**src/rtl/base_tag_alloc.sv**
```systemverilog
// base_tag_alloc: free-bitmap tag allocator presenting the lowest free tag.
// Define BASE_TAG_ALLOC_CHK_EN to build the sticky protocol error check.
module base_tag_alloc #(
  parameter int a_width    = 2,
  parameter int depth      = 1 << a_width,
  parameter int free_ports = 1
) (
  input  logic                          clk,
  input  logic                          reset,
  output logic                          o_alloc_v,
  output logic [a_width-1:0]            o_alloc_a,
  input  logic                          i_alloc_take,
  input  logic [free_ports-1:0]         i_free_v,
  input  logic [a_width*free_ports-1:0] i_free_a,
  output logic [a_width:0]              o_free_cnt,
  output logic                          o_err
);

  logic [depth-1:0]   fbits;
  logic [depth-1:0]   fbits_in;
  logic [depth-1:0]   take_dec;
  logic [depth-1:0]   free_dec;
  logic [depth-1:0]   pdec [free_ports];
  logic               take;
  logic               alloc_v;
  logic [a_width-1:0] alloc_a;
  logic [a_width:0]   free_cnt;
  logic               alloc_v_nxt;
  logic [a_width-1:0] alloc_a_nxt;
  logic [a_width:0]   free_cnt_nxt;

  assign take = i_alloc_take & alloc_v;

  always_comb begin
    take_dec = '0;
    for (int i = 0; i < depth; i++) begin
      if (take && (alloc_a == a_width'(i))) begin
        take_dec[i] = 1'b1;
      end
    end
  end

  // Out-of-range indices decode to nothing, so they are dropped here.
  always_comb begin
    for (int j = 0; j < free_ports; j++) begin
      pdec[j] = '0;
      for (int i = 0; i < depth; i++) begin
        if (i_free_v[j] &&
            (i_free_a[j*a_width +: a_width] == a_width'(i))) begin
          pdec[j][i] = 1'b1;
        end
      end
    end
  end

  always_comb begin
    free_dec = '0;
    for (int j = 0; j < free_ports; j++) begin
      free_dec = free_dec | pdec[j];
    end
  end

  assign fbits_in = (fbits & ~take_dec) | free_dec;

  always_comb begin
    alloc_v_nxt  = |fbits_in;
    alloc_a_nxt  = '0;
    free_cnt_nxt = '0;
    for (int i = depth - 1; i >= 0; i--) begin
      if (fbits_in[i]) begin
        alloc_a_nxt = a_width'(i);
      end
    end
    for (int i = 0; i < depth; i++) begin
      free_cnt_nxt = free_cnt_nxt + {{a_width{1'b0}}, fbits_in[i]};
    end
  end

  always_ff @(posedge clk or negedge reset) begin
    if (!reset) begin
      fbits    <= '1;
      alloc_v  <= 1'b1;
      alloc_a  <= '0;
      free_cnt <= (a_width+1)'(depth);
    end else begin
      fbits    <= fbits_in;
      alloc_v  <= alloc_v_nxt;
      alloc_a  <= alloc_a_nxt;
      free_cnt <= free_cnt_nxt;
    end
  end

  assign o_alloc_v  = alloc_v;
  assign o_alloc_a  = alloc_a;
  assign o_free_cnt = free_cnt;

`ifdef BASE_TAG_ALLOC_CHK_EN
  logic err_q;
  logic err_hit;

  // Double free, free of the tag being taken, or two ports on one tag.
  always_comb begin
    err_hit = 1'b0;
    for (int j = 0; j < free_ports; j++) begin
      if (|(pdec[j] & fbits)) begin
        err_hit = 1'b1;
      end
      if (|(pdec[j] & take_dec)) begin
        err_hit = 1'b1;
      end
      for (int k = j + 1; k < free_ports; k++) begin
        if (|(pdec[j] & pdec[k])) begin
          err_hit = 1'b1;
        end
      end
    end
  end

  always_ff @(posedge clk or negedge reset) begin
    if (!reset) begin
      err_q <= 1'b0;
    end else if (err_hit) begin
      err_q <= 1'b1;
    end
  end

  assign o_err = err_q;
`else
  assign o_err = 1'b0;
`endif

endmodule

```
**config.mk**
```make
export PLATFORM = asap7
export DESIGN_NAME = base_tag_alloc
export DESIGN_NICKNAME = d
export VERILOG_FILES = /design/src/rtl/base_tag_alloc.sv
export SDC_FILE = /design/constraint.sdc
export NUM_CORES = 1
export LEC_CHECK = 0
export BUFFER_PORTS_ARGS = -buffer_cell BUFx4_ASAP7_75t_R
export CORE_AREA = 1.2 1.2 5.3 5.5
export CORNER = BC
export CTS_CLUSTER_DIAMETER = 15
export DETAILED_ROUTE_END_ITERATION = 10
export DIE_AREA = 0 0 6.5 6.7
export PLACE_DENSITY = 0.75
export SYNTH_ARGS = -nofsm -noshare
export SYNTH_HDL_FRONTEND = slang
export SYNTH_SLANG_ARGS = --single-unit
export TNS_END_PERCENT = 50
```
**constraint.sdc**
```tcl
# times in ps, capacitances in fF
create_clock -name clk -period 270 [get_ports clk]
set_input_delay 0 -clock clk [delete_from_list [all_inputs] [get_ports clk]]
set_output_delay 0 -clock clk [all_outputs]
set_load 2 [all_outputs]
```
**asap7_excerpts/config.mk**
```make
# Some lines of asap7/config.mk
# A value set with ?= is a default, which the design's own settings replace.
export DONT_USE_CELLS          = *x1p*_ASAP7* *xp*_ASAP7*
export DONT_USE_CELLS          += SDF* ICG*
export MIN_ROUTING_LAYER       ?= M2
export MIN_CLK_ROUTING_LAYER   ?= M4
export MAX_ROUTING_LAYER       ?= M7
```
**asap7_excerpts/tech.lef**
```lef
# Some lines of asap7/lef/asap7_tech_1x_201209.lef
LAYER M1
  TYPE ROUTING ;
  DIRECTION VERTICAL ;
  PITCH 0.036 ;
  WIDTH 0.018 ;
END M1
LAYER M2
  TYPE ROUTING ;
  DIRECTION HORIZONTAL ;
  WIDTH 0.018 ;
  PITCH 0.045 0.036 ;
END M2
LAYER M3
  TYPE ROUTING ;
  DIRECTION VERTICAL ;
  PITCH 0.036 ;
  WIDTH 0.018 ;
END M3
LAYER M4
  TYPE ROUTING ;
  DIRECTION HORIZONTAL ;
  PITCH 0.048 ;
  WIDTH 0.024 ;
END M4
LAYER M5
  TYPE ROUTING ;
  DIRECTION VERTICAL ;
  PITCH 0.048 ;
  WIDTH 0.024 ;
END M5
LAYER M6
  TYPE ROUTING ;
  DIRECTION HORIZONTAL ;
  PITCH 0.064 ;
  WIDTH 0.032 ;
END M6
LAYER M7
  TYPE ROUTING ;
  DIRECTION VERTICAL ;
  PITCH 0.064 ;
  WIDTH 0.032 ;
  TYPE ROUTING ;
  DIRECTION VERTICAL ;
END M7
# Some lines of asap7/lef/asap7sc7p5t_28_R_1x_220121a.lef
SITE asap7sc7p5t
  CLASS CORE ;
  SIZE 0.054 BY 0.270 ;
END asap7sc7p5t
```
**asap7_excerpts/setRC.tcl**
```tcl
# Some lines of asap7/setRC.tcl
# Resistance in kohm and capacitance in fF, per um of wire. Final timing uses extracted values instead.
set_layer_rc -layer M2 -resistance 4.62311E-02 -capacitance 1.84542E-01
set_layer_rc -layer M3 -resistance 3.63251E-02 -capacitance 1.53955E-01
set_layer_rc -layer M4 -resistance 2.03083E-02 -capacitance 1.89434E-01
set_layer_rc -layer M5 -resistance 1.93005E-02 -capacitance 1.71593E-01
set_layer_rc -layer M6 -resistance 1.18619E-02 -capacitance 1.76146E-01
set_layer_rc -layer M7 -resistance 1.25311E-02 -capacitance 1.47030E-01
set_wire_rc -signal -resistance 3.23151E-02 -capacitance 1.73323E-01
set_wire_rc -clock -resistance 5.13971E-02 -capacitance 1.44549E-01
```
**asap7_excerpts/cells.lib**
```liberty
/* Parts of the Liberty data used for synthesis and timing (excerpt, values as in the source).
   Cells: for some kinds of gate, the type with the most instances after synthesis of run 1. It also
   covers part of the worst setup path after synthesis of run 1. Some of that path's arcs have their
   delay table, with only the index points near the path's slews and loads. Of an arc's conditions,
   only those that set its delay on the path are kept. Units and nominal conditions, the same in
   each file, are given once. Other cells, attributes and tables are omitted. */
/* asap7/lib/NLDM/asap7sc7p5t_INVBUF_RVT_FF_nldm_220122.lib.gz */
library (asap7sc7p5t_INVBUF_RVT_FF_nldm_211120) {
  delay_model : table_lookup;
  capacitive_load_unit (1,ff);
  leakage_power_unit : "1pW";
  time_unit : "1ps";
  voltage_unit : "1V";
  nom_temperature : 0;
  nom_voltage : 0.77;
  operating_conditions (PVT_0P77V_0C) {
    process : 1;
    temperature : 0;
    voltage : 0.77;
  }
  lu_table_template (delay_template_7x7_x1) {
    variable_1 : input_net_transition;
    variable_2 : total_output_net_capacitance;
  }
  cell (BUFx6f_ASAP7_75t_R) {
    area : 0.1458;
    leakage_power () {
      value : 260.93;
    }
    pin (Y) {
      direction : output;
      function : "A";
      timing () {
        related_pin : "A";
        timing_sense : positive_unate;
        timing_type : combinational;
        cell_fall (delay_template_7x7_x1) {
          index_1 ("10, 20");
          index_2 ("2.88, 5.76");
          values ( \
            "13.3651, 14.9841", \
            "16.4406, 18.0847" \
          );
        }
      }
    }
    pin (A) {
      direction : input;
      capacitance : 1.33316;
      rise_capacitance : 1.33316;
      fall_capacitance : 1.32962;
    }
  }
  cell (INVx1_ASAP7_75t_R) {
    area : 0.04374;
    leakage_power () {
      value : 32.6162;
    }
    pin (Y) {
      direction : output;
      function : "!A";
    }
    pin (A) {
      direction : input;
      capacitance : 0.683716;
      rise_capacitance : 0.683678;
      fall_capacitance : 0.683716;
    }
  }
}
/* asap7/lib/NLDM/asap7sc7p5t_SIMPLE_RVT_FF_nldm_211120.lib.gz */
library (asap7sc7p5t_SIMPLE_RVT_FF_nldm_250407) {
  lu_table_template (delay_template_7x7) {
    variable_1 : input_net_transition;
    variable_2 : total_output_net_capacitance;
  }
  cell (FAx1_ASAP7_75t_R) {
    area : 0.20412;
    pin (CON) {
      direction : output;
      function : "(!A * !B) + (!A * !CI) + (!B * !CI)";
    }
    pin (SN) {
      direction : output;
      function : "(A * B * !CI) + (A * !B * CI) + (!A * B * CI) + (!A * !B * !CI)";
      timing () {
        related_pin : "A";
        timing_sense : positive_unate;
        timing_type : combinational;
        when : "(B * !CI)";
        cell_fall (delay_template_7x7) {
          index_1 ("5, 10");
          index_2 ("2.88, 5.76");
          values ( \
            "53.8866, 89.5446", \
            "55.275, 90.941" \
          );
        }
      }
    }
    pin (A) {
      direction : input;
      capacitance : 2.04328;
      rise_capacitance : 2.04328;
      fall_capacitance : 2.0414;
    }
    pin (B) {
      direction : input;
      capacitance : 2.24198;
      rise_capacitance : 2.23871;
      fall_capacitance : 2.24198;
    }
    pin (CI) {
      direction : input;
      capacitance : 1.65129;
      rise_capacitance : 1.64904;
      fall_capacitance : 1.65129;
    }
  }
  cell (OR4x1_ASAP7_75t_R) {
    area : 0.10206;
    pin (Y) {
      direction : output;
      function : "(A) + (B) + (C) + (D)";
      timing () {
        related_pin : "B";
        timing_sense : positive_unate;
        timing_type : combinational;
        cell_fall (delay_template_7x7) {
          index_1 ("10, 20");
          index_2 ("0.72, 1.44");
          values ( \
            "24.6858, 27.5613", \
            "26.8262, 29.6945" \
          );
        }
      }
    }
    pin (A) {
      direction : input;
      capacitance : 0.65693;
      rise_capacitance : 0.65693;
      fall_capacitance : 0.65538;
    }
    pin (B) {
      direction : input;
      capacitance : 0.613645;
      rise_capacitance : 0.602144;
      fall_capacitance : 0.613645;
    }
    pin (C) {
      direction : input;
      capacitance : 0.612334;
      rise_capacitance : 0.599666;
      fall_capacitance : 0.612334;
    }
    pin (D) {
      direction : input;
      capacitance : 0.630443;
      rise_capacitance : 0.61667;
      fall_capacitance : 0.630443;
    }
  }
}
/* asap7/lib/NLDM/asap7sc7p5t_SEQ_RVT_FF_nldm_220123.lib */
library (asap7sc7p5t_SEQ_RVT_FF_nldm_220123) {
  lu_table_template (delay_template_7x7) {
    variable_1 : input_net_transition;
    variable_2 : total_output_net_capacitance;
  }
  cell (DFFASRHQNx1_ASAP7_75t_R) {
    area : 0.37908;
    leakage_power () {
      value : 190.671;
    }
    pin (QN) {
      direction : output;
      function : "IQN";
      timing () {
        related_pin : "CLK";
        timing_sense : non_unate;
        timing_type : rising_edge;
        cell_rise (delay_template_7x7) {
          index_1 ("5, 10");
          index_2 ("2.88, 5.76");
          values ( \
            "46.3054, 55.9834", \
            "47.8334, 57.5094" \
          );
        }
      }
    }
    pin (CLK) {
      direction : input;
      capacitance : 0.503152;
      rise_capacitance : 0.503152;
      fall_capacitance : 0.502958;
    }
    pin (D) {
      direction : input;
      capacitance : 0.623429;
      rise_capacitance : 0.623429;
      fall_capacitance : 0.620511;
    }
    pin (RESETN) {
      direction : input;
      capacitance : 0.802909;
      rise_capacitance : 0.802909;
      fall_capacitance : 0.800303;
    }
    pin (SETN) {
      direction : input;
      capacitance : 1.16446;
      rise_capacitance : 1.16211;
      fall_capacitance : 1.16446;
    }
    ff (IQN,IQNN) {
      clear : "!SETN";
      clocked_on : "CLK";
      next_state : "!D";
      preset : "!RESETN";
    }
  }
}
```
* Use of the excerpt's cells after synthesis of run 1
** Instances and area
- DFFASRHQNx1 :: count 10, area of all instances 3.791 um2
- INVx1 :: count 9, area of all instances 0.394 um2
- BUFx6f :: count 2, area of all instances 0.292 um2
- OR4x1 :: count 2, area of all instances 0.204 um2
- FAx1 :: count 1, area of all instances 0.204 um2
- types not in the excerpt (20) :: count 23, area of all instances 2.260 um2
- total :: count 47, area of all instances 7.144 um2

* Slew, load and delay along the worst setup path after synthesis of run 1
No wires, ideal clock.
** Start of the path
- Path type :: register -> register
- Clock arrival at the launching flip-flop :: 0.0 ps
** Arcs
- DFFASRHQNx1 :: arc CLK to QN, edges rise to rise, slew at the input 0.0 ps, load capacitance 3.17 fF, arc delay 45.8 ps, arrival at the output 45.8 ps
- INVx3 :: arc A to Y, edges rise to fall, slew at the input 29.1 ps, load capacitance 3.22 fF, arc delay 9.7 ps, arrival at the output 55.4 ps
- OR4x1 :: arc B to Y, edges fall to fall, slew at the input 11.8 ps, load capacitance 0.44 fF, arc delay 23.9 ps, arrival at the output 79.4 ps
- AO32x1 :: arc B2 to Y, edges fall to fall, slew at the input 8.5 ps, load capacitance 1.33 fF, arc delay 24.1 ps, arrival at the output 103.4 ps
- BUFx6f :: arc A to Y, edges fall to fall, slew at the input 11.6 ps, load capacitance 5.45 fF, arc delay 15.3 ps, arrival at the output 118.7 ps
- FAx1 :: arc A to SN, edges fall to fall, slew at the input 8.1 ps, load capacitance 2.92 fF, arc delay 55.2 ps, arrival at the output 174.0 ps
- OR3x1 :: arc B to Y, edges fall to fall, slew at the input 49.8 ps, load capacitance 1.24 fF, arc delay 29.2 ps, arrival at the output 203.2 ps
- INVx1 :: arc A to Y, edges fall to rise, slew at the input 12.1 ps, load capacitance 0.62 fF, arc delay 6.7 ps, arrival at the output 210.0 ps
** At the end point
- Arrival time :: 210.0 ps
- Data required time :: 255.3 ps
- Setup slack :: 45.3 ps

==> impl_results.md, run 1 <==
* Outcome: finished clean
* Number of distinct library cells after synthesis at 25
* GRT overflow at 0
* Yosys top cell by area: DFFASRHQNx1
* Ports at 13
* H-tree Lvls at 1
* CTS Buf Count at 3
* Slowest-stage cell, CP: DFFASRHQNx1
* Buf/Inv on CP at 3
* Final Skew at roughly 1.6 ps
* DR vias/cell at 4.48
* HP Class: input pin to flip-flop
* Vias in the first global route at 511
* VDD IR-drop max at approximately 0.0063 V
* Area share of the largest cell type after synthesis at between 50% and 60%
* FP Rows at 15
* CP Class: flip-flop to flip-flop
* Final Max Slew Viols at 0
* Final worst path period need at about 230 ps
* Max-Cap Viols at 0
* Chip height at approximately 6.7 um
* CTS Buffer Depth at 2
* PwrDens at between 30000 and 40000 nW/um^2
* Crit end category: flip-flop
* Ranking of synthesized cells by area: DFFASRHQNx1, INVx1, BUFx6f
* Fraction of layout cells with a size suffix above 1 at approximately two fifths
* Post-DP HPWL at between 80 and 90 um
* Fin util at 60.0%
* FILL cells at 88
* Fmax at roughly 4400 MHz
* Count of final setup violators at 0
* Crit path DAT at ~240 ps
* Setup TNS at 0 ps
* Area Growth Syn to Fin at 37.8%
* Die Wd at 6.50 um
* Synth warn at 1
* Initial DRC count at 4
* RSZ-0062 raised after global routing: false
* WL per Instance at between 1 and 1.5 um
* Hold path start: i_free_v
* Mapped Avg Cell Area at roughly 0.15 um^2
* Slowest stage delay, CP at 47 ps
* Commonest cells in the netlist: DFFASRHQNx1, INVx1
* Hold Vio Cnt, Final at 0
* Top-count cell post-synth: DFFASRHQNx1
* Max-slew headroom at the worst pin at 86.2%
* Antenna diodes at 0
* Die area at roughly 44 um^2
* Worst-path clk slew at 12 ps
* Actual slew at the worst max-slew pin at ~44 ps
* Initial core utilization at approximately 44%
* Post-synthesis cell count at 47
* Mapped cell area at 7.14 um^2
* Ys flop type: DFFASRHQNx1
* Leak at approximately 4.5 nW
* CP Data Required Time at approximately 290 ps
* Core area at 16.4 um^2
* Worst setup SP type: flip-flop
* Residual DRC at 0
* Antenna Violating Nets Remaining at 0
* Tcrit/Tclk final at between 80% and 90%
* DR pass1 iterations at 2
* Largest net degree at the start of global routing at 11
* CP Launch Point: o_alloc_a[1]
* Via count at between 400 and 500
* CTS tree: built
* Worst R2R Start: o_alloc_a[1]
* Layout Nets at just over 80
* Crit-path cells: INVx4, OR4x1, AO32x1, FAx1, BUFx3, OR3x1, INVx1
* Top fanout value on the critical path at 5
* Delay-heaviest family, CP: simple AND/OR/NAND/NOR gates
* Ys async rst share at 100%
* GRT Total Usage at 3.53%
* Global-route wire length before repair at approximately 190 um
* Port-buffer cells at 11
* Root Driver: BUFx2
* Worst-Skew Late Latency at ~28 ps
* Routability cong. at approximately 0.45
* Sequential area share after synthesis at between 50% and 60%
* CTS sink count at 10
* Post-synthesis sequential element count at 10
* WL final at roughly 100 um
[layout by cell type, fill, tap and decap left out]
master / instances
OAI21x1: 1
OR3x1: 1
AOI21x1: 1
INVx3: 1
TIELOx1: 1
AND2x2: 1
NOR2x1: 2
BUFx2: 8
XNOR2x2: 1
OA22x2: 1
AND4x1: 1
NAND2x1: 1
INVx2: 1
OA21x2: 1
OAI22x1: 1
BUFx4: 11
DFFASRHQNx1: 10
FAx1: 1
INVx4: 2
TIEHIx1: 10
INVx1: 9
OR4x2: 1
AND4x2: 1
OR4x1: 2
AO32x1: 2
BUFx3: 1
[flip-flops by register name, indices dropped and copies added, names as in the netlist]
signal      flops
o_free_cnt      3
o_alloc_v       1
o_alloc_a       2
fbits           4
[worst paths after layout]
| check | to | slack [ps] | cells past startpoint |
|---|---|---|---|
| max | o_free_cnt[2] | 42 | 7 |
| min | fbits[1] | 8 | 2 |
| max reg2reg | o_free_cnt[2] | 42 | 7 |
| min reg2reg | fbits[2] | 53 | 2 |
| max in group asynchronous | o_free_cnt[2] | 233 | 4 |
| min in group asynchronous | o_alloc_a[0] | 12 | 4 |
[area by class of cell]
cell class                 instances  area (um^2)  share of cell area, %
sequential                        10         3.79                   38.5
multi-input combinational         19         2.20                   22.4
tap                               30        0.875                   8.89
timing repair buffer              17         1.57                   16.0
tie                               11        0.481                   4.89
clock buffer                       3        0.219                   2.22
inverter                          13        0.700                   7.11
[worst register-to-register path: stages, from the launching register on]
cell and delay [ps]:
DFFASRHQNx1 47, INVx4 8, OR4x1 25, AO32x1 37
FAx1 48, BUFx3 20, OR3x1 23, INVx1 7
[per-stage QoR]
| stage | cells | total power, W | hold WS (ps) | instance area (um^2) | setup slack, ps |
|---|---|---|---|---|---|
| 6_report | 103 | 0.000321 | 7.88 | 9.84 | 41.6 |
| 5_1_grt | 103 | 0.000334 | 6.74 | 9.84 | 32.7 |
| 4_1_cts | 103 | 0.000323 | 6.58 | 9.84 | 42.7 |
| 3_5_place_dp | 95 | 0.000289 | 6.95 | 9.26 | 43.6 |
| 3_3_place_gp | 95 | 0.000286 | 6.85 | 9.26 | 45.0 |
| 2_1_floorplan | 56 | 0.000254 | -25.8 | 7.54 | 45.3 |
[kinds of logic (layout without fill, tap and decap cells)]
kind of cell,Yosys count,after routing,synth area share (%)
buffers and inverters,16,33,14.9
flip-flops,10,10,53.1
AND/OR/NAND/NOR,10,10,13.7
AO/OA/AOI/OAI,7,7,12.0
other,2,11,1.22
adder cells (fa/ha/maj),1,1,2.86
XOR/XNOR,1,1,2.24
[routing by layer]
layer	GRT usage, %	vias up	wire [um]
M4	0.485	10	4
M5	3.50	0	10
M2	6.35	248	34
M6	0	0	0
M3	7.16	17	54
M1	-	186	-
M7	0	-	0
[power breakdown]
part	internal (W)	switching [W]
Combinational	0.0000961	0.0000868
Sequential	0.0000945	0.0000123
Clock	0.0000149	0.0000161
Total	0.000206	0.000115
[timing repair]
action,4_1_cts,5_1_grt
endpoints found under the hold margin,11,0
setup buffers,0,0
hold buffers,5,0
gates resized for setup,0,0
No activity file was read; power rests on OpenSTA's default activity.
==> run 2, diff against run 1 <==
Settings changed: ABC_AREA set to 1, CORE_AREA 1.2 1.2 5.3 5.5 to not set, CORE_MARGIN set to 1.2, CORE_UTILIZATION set to 48, DIE_AREA 0 0 6.5 6.7 to not set, PLACE_DENSITY 0.75 to 0.81.
Clock period 270 ps to 190 ps, I/O delays scaled along.
==> impl_results.md, run 2 <==
* Sequential area share after synthesis at 42.1% (-11 points)
* Max-slew headroom at the worst pin at 86.1% (-0.12 points)
* Ys flop type: DFFASRHQNx1
* Post-synthesis cell count at 65 (+38%)
* Tcrit/Tclk final at 107% (+22 points)
* Die area at 45.3 um^2 (+4.1%)
* Die Wd at 6.73 um (+3.6%)
* CTS Buffer Depth at 2 (unchanged)
* Ys async rst share at 100% (unchanged)
* Layout Nets at 111 (+35%)
* Hold Vio Cnt, Final at 0 (unchanged)
* Port-buffer cells at 11 (unchanged)
* Number of distinct library cells after synthesis at 19 (-24%)
* Final Skew at 1.36 ps (-0.197 ps)
* Largest net degree at the start of global routing at 11 (unchanged)
* Area Growth Syn to Fin at 42.2%
* GRT Total Usage at 4.10% (+0.57 points)
* Crit path DAT at 218 ps (-26 ps)
* Worst-Skew Late Latency at 28 ps (about the same)
* Commonest cells in the netlist: INVx1, DFFASRHQNx1, NAND2x1, NAND2x2, OAI21x1
* WHS at 2.49 ps (-5.39 ps)
* Initial core utilization at 52.2% (+8.6 points)
* Antenna diodes at 0 (unchanged)
* Most common cell after layout, fill and taps aside: BUFx3
* Worst setup SP type: flip-flop
* Area share of the largest cell type after synthesis at 42.1% (-11 points)
* Reg2reg setup slack at -13 ps (-55 ps)
* Storage cell area at 3.79 um^2 (unchanged)
* HP Class: input pin to flip-flop
* Count of final setup violators at 3 (+3)
* CP Launch Point: o_alloc_a[0]
* Total Power at 0.000600 W (+87%)
* DR vias/cell at 4.41 (-1.5%)
* GRT overflow at 0 (unchanged)
* Failing checks: setup timing
* Critical path depth at 8 (+1)
* Outcome: finished, violations left
* DR pass1 iterations at 2 (unchanged)
* Biggest register: fbits
* Top-count cell post-synth: INVx1
* CP Capture Point: o_free_cnt[1]
* CP dominant cell by count: BUFx3
* Top fanout value on the critical path at 2 (-3)
* VDD IR-drop max at 0.0118 V (+87%)
* CTS tree: built
* Area of the multi-input gates at 4.08 um^2 (+85%)
* Worst-path clk slew at 12 ps (about the same)
* Routability cong. at 0.451 (-0.33%)
* Chip height at 6.73 um (+0.48%)
* Ranking of synthesized cells by area: DFFASRHQNx1, NAND2x2, NAND2x1
* Post-DP HPWL at 117 um (+39%)
* WL per Instance at 0.947 um (-6.2%)
* Slowest-stage cell, CP: DFFASRHQNx1
* FP Rows at 15 (unchanged)
* Post-synthesis sequential element count at 10 (unchanged)
* Final worst setup slack at -13.4 ps (-55.0 ps)
* FILL cells at 92 (+4.5%)
* RR Endpoint: o_free_cnt[1]
* Crit end category: flip-flop
* H-tree Lvls at 1 (unchanged)
* Crit-path cells: BUFx3, NAND2x1, OAI21x1, NAND2x2, FAx1, BUFx3, AOI21x1, XOR2x2
* CTS Buf Count at 3 (unchanged)
* Global-route wire length before repair at 228 um (+19%)
* Most frequent cells in the layout: BUFx3, INVx1, BUFx4
* Actual slew at the worst max-slew pin at 44.5 ps (+0.382 ps)
* Buf/Inv on CP at 2 (-1)
* Antenna Violating Nets Remaining at 0 (unchanged)
* Yosys top cell by area: DFFASRHQNx1
* PwrDens at 46800 nW/um^2 (+44%)
* Core area at 17.3 um^2 (+5.3%)
* Leak at 7.06 nW (+57%)
* Fmax at 4920 MHz (+12%)
* FF-to-FF path depth at 8 (+1)
* Synth warn at 1 (unchanged)
* Delay-heaviest family, CP: flip-flops
* Worst R2R Start: o_alloc_a[0]
* Fraction of layout cells with a size suffix above 1 at 50.0% (+8.9 points)
* RSZ-0062 raised after global routing: true
* Hold path start: i_free_a[1]
* Mapped Avg Cell Area at 0.139 um^2 (-8.8%)
* Via count at 582 (+26%)
* Initial DRC count at 2 (-2)
* Root Driver: BUFx2
* Largest register FFs at 4 (unchanged)
* Slowest stage delay, CP at 52 ps (+5 ps)
* Post-Place Cell Area at 12.1 um^2 (+31%)
* Final worst path period need at 203 ps (-25.0 ps)
* Post-route cell area at 12.8 um^2 (+30%)
* Max-Cap Viols at 0 (unchanged)
* CP Class: flip-flop to flip-flop
* Mapped cell area at 9.01 um^2 (+26%)
* Residual DRC at 0 (unchanged)
* CTS sink count at 10 (unchanged)
* Ports at 13 (unchanged)
* Vias in the first global route at 596 (+17%)
* CP Data Required Time at 205 ps (-81 ps)
* Final Max Slew Viols at 0 (unchanged)
* WL final at 125 um (+20%)
* Number of gates resized after cts at 0 (unchanged)
[run 2: changes by cell type after synthesis, sizes merged, moves of 2 or more]
cell,change
OR4,-3
BUF,-2
NOR2,+4
OR2,+3
AO32,-2
AOI21,+2
INV,+4
XOR2,+2
NAND2,+12
OAI21,+4
AND4,-2
[run 2: how the worst min path moves through the flow]
stage | to | cells past startpoint
2_1_floorplan | fbits[0] | 0
3_3_place_gp | o_free_cnt[2] | 1
3_5_place_dp | o_free_cnt[2] | 1
4_1_cts | o_free_cnt[0] | 3
5_1_grt | fbits[1] | 3
6_report | fbits[1] | 3
[run 2: cell families (layout without fill, tap and decap cells)]
group	count (synthesis)	in the layout	share of synthesized area, %
adder cells (fa/ha/maj)	1	1	2.27
buffers and inverters	18	46	11.7
AO/OA/AOI/OAI	8	8	10.4
XOR/XNOR	2	2	3.56
other	2	11	0.971
flip-flops	10	10	42.1
AND/OR/NAND/NOR	24	24	29.1
[run 2: area by class of cell]
| class | count | share of cell area (%) |
|---|---|---|
| Clock buffer | 3 | 1.71 |
| Sequential cell | 10 | 29.6 |
| Inverter | 17 | 7.62 |
| Timing Repair Buffer | 26 | 18.7 |
| Tie cell | 11 | 3.75 |
| Tap cell | 30 | 6.83 |
| Multi-Input combinational cell | 35 | 31.9 |
[run 2: per-layer routing]
metal	routed length (um)	global-route usage, %	up-vias
M4	12	1.65	7
M3	69	9.69	24
M7	0	0	-
M2	38	6.64	306
M6	0	0	0
M1	-	-	245
M5	4	1.80	0
[run 2: power breakdown]
part | switching, W | internal [W]
Sequential | 0.0000216 | 0.000135
Combinational | 0.000195 | 0.000204
Clock | 0.0000231 | 0.0000212
[run 2: worst min-delay path, cell delays in order]
cell	delay [ps]
BUFx4	16
OAI21x1	10
BUFx3	15
[run 2: metrics by stage]
stage | TNS (ps) | instances | util, % | setup slack [ps]
finish | -18.4 | 132 | 74.2 | -13.4
CTS | -24.2 | 130 | 73.2 | -15.4
floorplan | -63.8 | 74 | - | -29.0
global placement | -29.9 | 123 | 70.1 | -17.0
global route | -39.9 | 132 | 74.2 | -20.9
detailed placement | -35.9 | 123 | 70.1 | -19.2
[run 2: timing repair]
item,in CTS,in global routing
endpoints found under the hold margin,10,1
setup buffers,2,1
hold buffers,2,1
pin swaps,4,1
setup endpoints to repair,3,3
